<file path="src/rtl/instruction_fetch_pkg.sv">
// Definitions shared by the fetch stage and control_matrix: widths, command
// field positions, opcodes and the fetch FSM encoding.
package instruction_fetch_pkg;

    localparam int ADDR_WIDTH = 8;
    localparam int CMD_WIDTH  = 24;
    localparam int FIFO_DEPTH = 2;
    localparam logic [ADDR_WIDTH-1:0] RESET_VECTOR = '0;

    localparam int OPCODE_MSB   = 23;
    localparam int OPCODE_LSB   = 18;
    localparam int OPERAND1_MSB = 17;
    localparam int OPERAND1_LSB = 9;
    localparam int OPERAND2_MSB = 8;
    localparam int OPERAND2_LSB = 0;

    typedef enum logic [5:0] {
        OP_ADD = 6'd1,
        OP_SUB = 6'd2,
        OP_INV = 6'd3,
        OP_MOV = 6'd4,
        OP_JFE = 6'd5,
        OP_JFL = 6'd6,
        OP_JFG = 6'd7
    } opcode_e;

    typedef enum logic [1:0] {
        IDLE     = 2'd0,
        RUN      = 2'd1,
        REDIRECT = 2'd2
    } fetch_state_e;

    function automatic opcode_e commandOpcode(input logic [CMD_WIDTH-1:0] command);
        return opcode_e'(command[OPCODE_MSB:OPCODE_LSB]);
    endfunction

endpackage

</file>
<file path="src/rtl/instruction_fetch_if.sv">
// Fetch-stage bus: ROM read port, command handshake towards control_matrix,
// jump redirect and the exported instruction pointer.
interface instruction_fetch_if #(
    parameter int ADDR_WIDTH = instruction_fetch_pkg::ADDR_WIDTH,
    parameter int CMD_WIDTH  = instruction_fetch_pkg::CMD_WIDTH
);

    logic                  fetchEnable;
    logic [ADDR_WIDTH-1:0] memAddr;
    logic                  memReadEnable;
    logic [CMD_WIDTH-1:0]  memData;
    logic [CMD_WIDTH-1:0]  commandOut;
    logic [ADDR_WIDTH-1:0] commandPc;
    logic                  commandValid;
    logic                  commandReady;
    logic                  jumpValid;
    logic [ADDR_WIDTH-1:0] jumpTarget;
    logic [ADDR_WIDTH-1:0] instructionPointer;

    // The fetch stage is the master; ROM, consumer and jump source sit on the slave side.
    modport master (
        input  fetchEnable, memData, commandReady, jumpValid, jumpTarget,
        output memAddr, memReadEnable, commandOut, commandPc, commandValid, instructionPointer
    );

    modport slave (
        output fetchEnable, memData, commandReady, jumpValid, jumpTarget,
        input  memAddr, memReadEnable, commandOut, commandPc, commandValid, instructionPointer
    );

endinterface

</file>
<file path="src/rtl/instruction_fetch_fifo.sv">
// Small synchronous FIFO holding {pc, command} entries; flush overrides push and pop.
module instruction_fetch_fifo #(
    parameter int WIDTH = 32,
    parameter int DEPTH = 2
) (
    input  logic                    clock,
    input  logic                    reset,
    input  logic                    flush_i,
    input  logic                    push_i,
    input  logic [WIDTH-1:0]        pushData_i,
    input  logic                    pop_i,
    output logic [WIDTH-1:0]        headData_o,
    output logic [$clog2(DEPTH):0]  occupancy_o,
    output logic                    empty_o
);

    localparam int PTR_WIDTH = $clog2(DEPTH);

    logic [WIDTH-1:0]     mem_q [DEPTH];
    logic [PTR_WIDTH-1:0] rdPtr_q, rdPtr_d, wrPtr_q, wrPtr_d;
    logic [PTR_WIDTH:0]   count_q, count_d;
    logic                 full, doPush, doPop;

    assign empty_o     = (count_q == '0);
    assign full        = (count_q == (PTR_WIDTH+1)'(DEPTH));
    assign doPop       = pop_i && !empty_o;
    assign doPush      = push_i && (!full || doPop);
    assign headData_o  = mem_q[rdPtr_q];
    assign occupancy_o = count_q;

    always_comb begin
        rdPtr_d = rdPtr_q;
        wrPtr_d = wrPtr_q;
        count_d = count_q;
        if (flush_i) begin
            rdPtr_d = '0;
            wrPtr_d = '0;
            count_d = '0;
        end else begin
            if (doPush) wrPtr_d = wrPtr_q + PTR_WIDTH'(1);
            if (doPop)  rdPtr_d = rdPtr_q + PTR_WIDTH'(1);
            case ({doPush, doPop})
                2'b10:   count_d = count_q + (PTR_WIDTH+1)'(1);
                2'b01:   count_d = count_q - (PTR_WIDTH+1)'(1);
                default: count_d = count_q;
            endcase
        end
    end

    always_ff @(posedge clock) begin
        if (reset) begin
            rdPtr_q <= '0;
            wrPtr_q <= '0;
            count_q <= '0;
        end else begin
            rdPtr_q <= rdPtr_d;
            wrPtr_q <= wrPtr_d;
            count_q <= count_d;
        end
    end

    // Storage needs no reset: nothing is visible until the count says so.
    always_ff @(posedge clock) begin
        if (doPush && !flush_i) mem_q[wrPtr_q] <= pushData_i;
    end

endmodule

</file>
<file path="src/rtl/instruction_fetch.sv">
// Fetch stage: reads commands from the synchronous ROM, buffers them and hands
// them to control_matrix; jump redirects flush everything fetched beyond the jump.
module instruction_fetch #(
    parameter int ADDR_WIDTH = instruction_fetch_pkg::ADDR_WIDTH,
    parameter int CMD_WIDTH  = instruction_fetch_pkg::CMD_WIDTH,
    parameter int FIFO_DEPTH = instruction_fetch_pkg::FIFO_DEPTH,
    parameter logic [ADDR_WIDTH-1:0] RESET_VECTOR = instruction_fetch_pkg::RESET_VECTOR
) (
    input logic                  clock,
    input logic                  reset,
    instruction_fetch_if.master  bus
);

    import instruction_fetch_pkg::*;

    localparam int CNT_WIDTH = $clog2(FIFO_DEPTH) + 1;
    localparam logic [CNT_WIDTH:0] DEPTH_LIMIT = (CNT_WIDTH+1)'(FIFO_DEPTH);

    fetch_state_e          state_q, state_d;
    logic [ADDR_WIDTH-1:0] pointer_q, pointer_d;
    logic [ADDR_WIDTH-1:0] inFlightPc_q, inFlightPc_d;
    logic                  inFlight_q, inFlight_d;

    logic                            jumpTaken, pop, issue, fifoEmpty;
    logic [CNT_WIDTH-1:0]            occupancy;
    logic [ADDR_WIDTH+CMD_WIDTH-1:0] headEntry;
    logic [CNT_WIDTH:0]              demand, capacity;

    assign pop       = !fifoEmpty && bus.commandReady;
    assign jumpTaken = bus.jumpValid && (state_q != IDLE);

    // A read may only go out if its data is guaranteed a slot when it lands.
    assign demand   = {1'b0, occupancy} + {{CNT_WIDTH{1'b0}}, inFlight_q};
    assign capacity = DEPTH_LIMIT + {{CNT_WIDTH{1'b0}}, pop};

    always_comb begin
        state_d      = state_q;
        pointer_d    = pointer_q;
        inFlightPc_d = pointer_q;
        issue        = 1'b0;

        case (state_q)
            IDLE:     state_d = RUN;
            RUN:      if (bus.jumpValid) state_d = REDIRECT;
            REDIRECT: state_d = RUN;
            default:  state_d = IDLE;
        endcase

        if (state_q == RUN && bus.fetchEnable && !jumpTaken && demand < capacity) begin
            issue = 1'b1;
        end

        if (jumpTaken) begin
            pointer_d = bus.jumpTarget;
        end else if (issue) begin
            pointer_d = pointer_q + ADDR_WIDTH'(1);
        end

        inFlight_d = issue;
    end

    always_ff @(posedge clock) begin
        if (reset) begin
            state_q      <= IDLE;
            pointer_q    <= RESET_VECTOR;
            inFlight_q   <= 1'b0;
            inFlightPc_q <= '0;
        end else begin
            state_q      <= state_d;
            pointer_q    <= pointer_d;
            inFlight_q   <= inFlight_d;
            inFlightPc_q <= inFlightPc_d;
        end
    end

    // A response landing on the jump edge is discarded by the flush.
    instruction_fetch_fifo #(
        .WIDTH (ADDR_WIDTH + CMD_WIDTH),
        .DEPTH (FIFO_DEPTH)
    ) u_fifo (
        .clock       (clock),
        .reset       (reset),
        .flush_i     (jumpTaken),
        .push_i      (inFlight_q),
        .pushData_i  ({inFlightPc_q, bus.memData}),
        .pop_i       (pop),
        .headData_o  (headEntry),
        .occupancy_o (occupancy),
        .empty_o     (fifoEmpty)
    );

    assign bus.memReadEnable      = issue;
    assign bus.memAddr            = issue ? pointer_q : '0;
    assign bus.instructionPointer = pointer_q;
    assign bus.commandValid       = !fifoEmpty;
    assign bus.commandOut         = fifoEmpty ? '0 : headEntry[CMD_WIDTH-1:0];
    assign bus.commandPc          = fifoEmpty ? '0 : headEntry[ADDR_WIDTH+CMD_WIDTH-1:CMD_WIDTH];

endmodule

</file>
<file path="src/flat_wrapper.sv">
// flat-port wrapper written by rule: the top's interface ports become plain ports
module instruction_fetch_flat import instruction_fetch_pkg::*;
#(
    parameter int ADDR_WIDTH = instruction_fetch_pkg::ADDR_WIDTH,
    parameter int CMD_WIDTH  = instruction_fetch_pkg::CMD_WIDTH,
    parameter int FIFO_DEPTH = instruction_fetch_pkg::FIFO_DEPTH,
    parameter logic [ADDR_WIDTH-1:0] RESET_VECTOR = instruction_fetch_pkg::RESET_VECTOR
)
  (clock, reset, bus_fetchEnable, bus_memData, bus_commandReady, bus_jumpValid, bus_jumpTarget, bus_memAddr, bus_memReadEnable, bus_commandOut, bus_commandPc, bus_commandValid, bus_instructionPointer);
  instruction_fetch_if #(.ADDR_WIDTH(ADDR_WIDTH), .CMD_WIDTH(CMD_WIDTH)) bus_i ();
  input logic clock;
  input logic reset;
  input wire logic [$bits(bus_i.fetchEnable)-1:0] bus_fetchEnable;
  input wire logic [$bits(bus_i.memData)-1:0] bus_memData;
  input wire logic [$bits(bus_i.commandReady)-1:0] bus_commandReady;
  input wire logic [$bits(bus_i.jumpValid)-1:0] bus_jumpValid;
  input wire logic [$bits(bus_i.jumpTarget)-1:0] bus_jumpTarget;
  output wire logic [$bits(bus_i.memAddr)-1:0] bus_memAddr;
  output wire logic [$bits(bus_i.memReadEnable)-1:0] bus_memReadEnable;
  output wire logic [$bits(bus_i.commandOut)-1:0] bus_commandOut;
  output wire logic [$bits(bus_i.commandPc)-1:0] bus_commandPc;
  output wire logic [$bits(bus_i.commandValid)-1:0] bus_commandValid;
  output wire logic [$bits(bus_i.instructionPointer)-1:0] bus_instructionPointer;
  assign bus_i.fetchEnable = bus_fetchEnable;
  assign bus_i.memData = bus_memData;
  assign bus_i.commandReady = bus_commandReady;
  assign bus_i.jumpValid = bus_jumpValid;
  assign bus_i.jumpTarget = bus_jumpTarget;
  assign bus_memAddr = bus_i.memAddr;
  assign bus_memReadEnable = bus_i.memReadEnable;
  assign bus_commandOut = bus_i.commandOut;
  assign bus_commandPc = bus_i.commandPc;
  assign bus_commandValid = bus_i.commandValid;
  assign bus_instructionPointer = bus_i.instructionPointer;
  instruction_fetch #(.ADDR_WIDTH(ADDR_WIDTH), .CMD_WIDTH(CMD_WIDTH), .FIFO_DEPTH(FIFO_DEPTH), .RESET_VECTOR(RESET_VECTOR)) u_core (.clock(clock), .reset(reset), .bus(bus_i));
endmodule
</file>
<file path="config.mk">
export PLATFORM = ihp-sg13g2
export DESIGN_NAME = instruction_fetch_flat
export DESIGN_NICKNAME = d
export VERILOG_FILES = /design/src/rtl/instruction_fetch_pkg.sv /design/src/rtl/instruction_fetch_if.sv /design/src/rtl/instruction_fetch_fifo.sv /design/src/rtl/instruction_fetch.sv /design/src/flat_wrapper.sv
export SDC_FILE = /design/constraint.sdc
export NUM_CORES = 1
export LEC_CHECK = 0
export BUFFER_PORTS_ARGS = -buffer_cell sg13g2_buf_2
export CAP_MARGIN = 20
export CORE_UTILIZATION = 57
export CTS_BUF_LIST = sg13g2_buf_4
export CTS_CLUSTER_SIZE = 8
export DETAILED_ROUTE_END_ITERATION = 16
export GPL_ROUTABILITY_DRIVEN = 0
export PLACE_DENSITY_LB_ADDON = 0.3
export SETUP_SLACK_MARGIN = 0.4
export SYNTH_ARGS = -nofsm -noshare
export SYNTH_HDL_FRONTEND = slang
export SYNTH_SLANG_ARGS = --single-unit
</file>
<file path="constraint.sdc">
create_clock -name clock -period 1.1 [get_ports clock]
set_input_delay 0.22 -clock clock [delete_from_list [all_inputs] [get_ports clock]]
set_output_delay 0.22 -clock clock [all_outputs]
set_load 0.05 [all_outputs]
</file>
==> reports/results.ini, run 1 <==
[cts]
clock-root-buffer=buf_4
ctsHoldBuffers=0
cts_max_level=4
numCtsBuffers=17
cts.sinks=88
clk_latency_ps=290
tritoncts=built
cts.clk_slew.worst_paths_ps=40
clock_path_buffers=2

[synthesis]
synthCells=385
yosys_warnings=1
synth_area_um2=7610
yosysSeqAreaShare=0.566
avgSynthCellArea_um2=19.8
synth.ff_latch_count=88
ys_types=30

[finish]
final_cell_count_no_fill=668
final_cell_mix=tiehi, buf_8, dfrbpq_1
final.fill_count=315
ff_latch_area_um2=4330
drive_above_1_share=0.358
multi_input_area_um2=3250
stdcell_area_um2=11900
area_growth_syn_to_layout_pct=56.4
diodes=0
layout_commonest_cell=tiehi
nNetsFinal=692

[routing]
drc=0
drt_iter0_markers=264
wire_per_inst_um=26.1
routed_wirelength_um=17400
drt_pass1_iterations=4
vias=3627
ant_nets=0
viasPerCell=5.43

[critical_path]
r2r_start=u_core.u_fifo.occupancy_o[1]$_SDFFE_PP0P_
crit_type=reg -> out
ff2ff_path_depth=12
crit_start=u_core.inFlight_q$_SDFF_PP0_
end_kind=output pin
rrSetupSlack_ps=-190
crit_path_end=bus_memAddr[0]
worstSetupStartpointType=register
arrival_ps=1200
cp.required_ps=880
timing.rr.end=u_core.u_fifo.wrPtr_q$_SDFFE_PP0P_
path_max_fanout=6

[pwr]
vdd_drop_max_mv=6.12
powerDensity_nw_per_um2=589
total_power_mw=7.01
leakagePower_nw=217

[timing]
fmax_mhz=705
post-route-min-period_ps=1420
max_slew_margin=0.925
tightestPinTransition_ps=187
drv_fanout=1
fin_worst_skew_ps=7.39
period_share=1.29
setup_viol=112
finalHoldViolCount=0
setup_slack_ps=-319
slew_viol_final=0
rsz0062_at_grt=true
whs_ps=106

[worst_hold_path]
hp-class=in -> reg
hold_start=bus_jumpValid

[grt]
grt_pass1_vias=3815
overflow=0
grt_max_degree=17
antenna_found_initial=0
grtUsagemetal3=0.134
grt_pass1_wl_um=26200
use_metal4=0
busiest_layer=Metal2
grt_usage=0.104
use_metal2=0.302

[floorplan]
start_util=0.583
num_rows=30
die_area_um2=22700
core_area_um2=13100
num_tap_cells=0
pin_count=87
fp.dieW_um=151
die_h_um=151

[job]
cap_viol_max_count=0

[run_status]
violations=fanout limit, setup timing
status=complete, but fails checks

[placement]
placed_area_um2=9700
dp_hpwl_um=10700
io_buffers=86
place_inst=595

## critical path, stage by stage, from the launching register on
cell and delay (ps):
dfrbpq_2 190, nand2b_2 120, a21o_1 130, a21o_2 150, inv_4 40, buf_8 80
and2_2 110, buf_8 90
## area by class of cell
class	instances	share of cell area
clock buffer	17	0.0207
clock inverter	15	0.00686
inverter	9	0.00579
multi-input combinational	264	0.273
sequential	88	0.364
tie	88	0.0537
timing repair buffer	187	0.276
## registers in the layout (all words and copies together) (netlist names), named ones only
signal,count
u_core.inFlight_q,1
u_core.u_fifo.rdPtr_q,1
u_core.state_q,2
u_core.u_fifo.mem_q,64
u_core.u_fifo.occupancy_o,2
u_core.u_fifo.wrPtr_q,1
u_core.bus.instructionPointer,8
u_core.inFlightPc_q,8
## worst min-delay path by stage
stage,endpoint,slack (ps),depth (start not counted)
2_1_floorplan,u_core.u_fifo.mem_q[0][24]$_DFFE_PP_,300,1
3_3_place_gp,u_core.u_fifo.mem_q[1][25]$_DFFE_PP_,300,1
3_5_place_dp,u_core.u_fifo.mem_q[0][25]$_DFFE_PP_,310,1
4_1_cts,u_core.inFlightPc_q[3]$_SDFF_PP0_,90,2
5_1_grt,u_core.inFlightPc_q[3]$_SDFF_PP0_,90,2
6_report,u_core.state_q[1]$_SDFFE_PP0P_,110,2
## repair_timing
| item | in CTS | in global routing |
|---|---|---|
| resized for setup | 161 | 32 |
| pin swaps | 23 | 14 |
| setup buffers | 35 | 6 |
| endpoints found under the setup margin | 128 | 128 |
## power by group
part	total, mW	internal, mW	switching (mW)
Combinational	0.757	0.395	0.362
Sequential	4.89	4.75	0.139
Clock	1.36	0.606	0.757
## synthesized netlist by cell type
cell type	instances	share of area
a21o_1	1	0.0017
a21o_2	1	0.0019
a21oi_1	34	0.041
a22oi_1	4	0.0057
and2_1	14	0.017
and3_1	3	0.0050
and4_1	1	0.0019
buf_1	13	0.012
buf_2	1	0.0012
buf_4	3	0.0057
buf_8	6	0.019
dfrbpq_1	88	0.57
inv_1	8	0.0057
inv_2	1	0.00095
mux2_1	64	0.15
nand2_1	41	0.039
nand2_2	1	0.0014
nand2b_1	38	0.045
nand3_1	9	0.011
nand3b_1	2	0.0033
nand4_1	5	0.0072
nor2_1	15	0.014
nor2b_1	11	0.013
nor3_1	7	0.0083
nor4_1	1	0.0014
o21ai_1	7	0.0083
or4_1	3	0.0057
tiehi	1	0.00095
xnor2_1	1	0.0019
xor2_1	1	0.0019
## per-layer routing
layer	up-vias	routed length (um)
Metal3	110	6340
Metal1	1852	-
Metal2	1665	10500
Metal5	-	0
Metal4	0	591
## cells by family (layout without fill, tap and decap cells)
family          Yosys count  in the layout  share of synthesized area
flops                    88             88                      0.566
compound gates           47             47                     0.0581
xor+xnor                  2              2                    0.00381
simple gates            151            151                      0.174
mux                      64             64                      0.153
buf+inv                  32            228                     0.0446
other cells               1             88                   0.000954
## through the flow
stage	utilization	worst slack, ps	setup TNS [ps]
detailed placement	0.742	-150	-7690
floorplan	-	14.2	0
CTS	0.893	-319	-13200
finish	0.911	-319	-16160
global placement	0.742	-103	-3740
global route	0.911	-405	-23970
No activity file was read; power rests on OpenSTA's default activity.
==> run 2: changes to the inputs <==
--- a/config.mk
+++ b/config.mk
@@ -7,7 +7,7 @@
 export LEC_CHECK = 0
 export BUFFER_PORTS_ARGS = -buffer_cell sg13g2_buf_2
 export CAP_MARGIN = 20
-export CORE_UTILIZATION = 57
+export CORE_UTILIZATION = 53
 export CTS_BUF_LIST = sg13g2_buf_4
 export CTS_CLUSTER_SIZE = 8
 export DETAILED_ROUTE_END_ITERATION = 16
==> reports/results.ini, run 2 (synthesis results as in run 1) <==
[timing]
setup_slack_ps=-586
period_share=1.53
slew_viol_final=0
max_slew_margin=0.922
setup_viol=116
rsz0062_at_grt=true
post-route-min-period_ps=1690
finalHoldViolCount=0
drv_fanout=1
fmax_mhz=593
fin_worst_skew_ps=12.0
whs_ps=97.0
tightestPinTransition_ps=195

[grt]
grt_pass1_vias=3734
grt_max_degree=17
overflow=0
grt_usage=0.0910
grt_pass1_wl_um=25000
antenna_found_initial=0

[routing]
metal2_length_um=10100
wire_per_inst_um=25.4
wl_metal3_um=6560
topRoutingLayerUsed=Metal5
drt_iter0_markers=239
viasPerCell=5.37
ant_nets=0
vias=3674
wl_metal4_um=649
routed_wirelength_um=17300
drc=0
drt_pass1_iterations=5

[finish]
area_growth_syn_to_layout_pct=62.0
layout_commonest_cell=tiehi
utilization=0.881
drive_above_1_share=0.374
nNetsFinal=711
largest_register=u_core.u_fifo.mem_q
final_cell_count_no_fill=684
largest_reg_flops=64
final_cell_mix=tiehi, buf_8, dfrbpq_1
diodes=0

[pwr]
leakagePower_nw=257
total_power_mw=7.04
powerDensity_nw_per_um2=571
vdd_drop_max_mv=5.40

[critical_path]
crit_type=reg -> reg
arrival_ps=1860
end_kind=register
path_max_fanout=2
cp.required_ps=1270
worstSetupStartpointType=register
ff2ff_path_depth=17

[cts]
clk_latency_ps=300
numCtsBuffers=17
cts.sinks=88
cts.clk_slew.worst_paths_ps=50
clock_path_buffers=2
cts_max_level=4
tritoncts=built
clock-root-buffer=buf_4

[placement]
dp_worst_setup_slack_ps=-141
io_buffers=86
place_inst=592
dp_hpwl_um=10600

[floorplan]
fp.dieW_um=155
pin_count=87
num_tap_cells=0
die_area_um2=24000
num_rows=31
start_util=0.543
core_area_um2=14000
die_h_um=155

[run_status]
violations=fanout limit, setup timing
status=complete, but fails checks

[worst_hold_path]
hp-class=in -> reg
holdPathStages=2

[job]
cap_viol_max_count=0

[run 2: cell types whose count changed in the layout (fill, tap and decap cells not counted), moves of 3 or more]
cell	delta
buf_16	+6
buf_2	+5
buf_1	+4
buf_8	+4
nand2b_1	+4
nand2b_2	-4
inv_1	-3
nor2_1	-3
nor2_2	+3
[run 2: path summary, 6_finish.rpt]
kind / start / endpoint / slack, ps
worst max-delay path: u_core.inFlight_q$_SDFF_PP0_ / u_core.u_fifo.occupancy_o[1]$_SDFFE_PP0P_ / -590
worst max register to register: u_core.inFlight_q$_SDFF_PP0_ / u_core.u_fifo.occupancy_o[1]$_SDFFE_PP0P_ / -590
worst min-delay path: reset / u_core.inFlightPc_q[0]$_SDFF_PP0_ / 100
worst min register to register: u_core.inFlightPc_q[0]$_SDFF_PP0_ / u_core.u_fifo.mem_q[0][24]$_DFFE_PP_ / 320
[run 2: metal layers]
layer	vias up	global-route usage
Metal4	2	0.00438
Metal5	-	0
Metal2	1679	0.248
Metal1	1890	-
Metal3	103	0.127
[run 2: metrics by stage]
step | cell area (um^2) | setup TNS (ps)
floorplan | 8810 | 0
global placement | 9730 | -2600
detailed placement | 9730 | -4250
CTS | 11700 | -6410
global route | 12300 | -22440
finish | 12300 | -15000
[run 2: worst max-delay path, cell delays in order, from the launching register on]
cell	delay (ps)
dfrbpq_2	190
nand2b_1	80
a21o_1	130
buf_1	80
buf_1	70
buf_1	70
buf_2	70
buf_1	60
buf_1	60
buf_1	80
buf_2	90
buf_1	70
buf_1	80
buf_1	80
buf_1	80
buf_2	80
buf_2	80
and3_1	130
[run 2: what timing repair did]
| item | 4_1_cts | 5_1_grt |
|---|---|---|
| hold buffers | 0 | 0 |
| setup endpoints to repair | 128 | 128 |
| setup buffers | 47 | 16 |
| resized for setup | 174 | 56 |
| pin swaps | 30 | 10 |
[run 2: area by class of cell]
type / instances / area, um^2
clock buffers: 17 / 247
clock inverters: 12 / 65.3
flip-flops and latches: 88 / 4330
fillers: 369 / 1670
tie cells: 88 / 639
inverters: 9 / 68.9
multi-input cells: 264 / 3260
repair buffers: 206 / 3720
[run 2: power breakdown]
group / total (mW) / switching (mW) / internal [mW]
Sequential: 4.89 / 0.136 / 4.75
Combinational: 0.816 / 0.369 / 0.446
Clock: 1.34 / 0.742 / 0.597
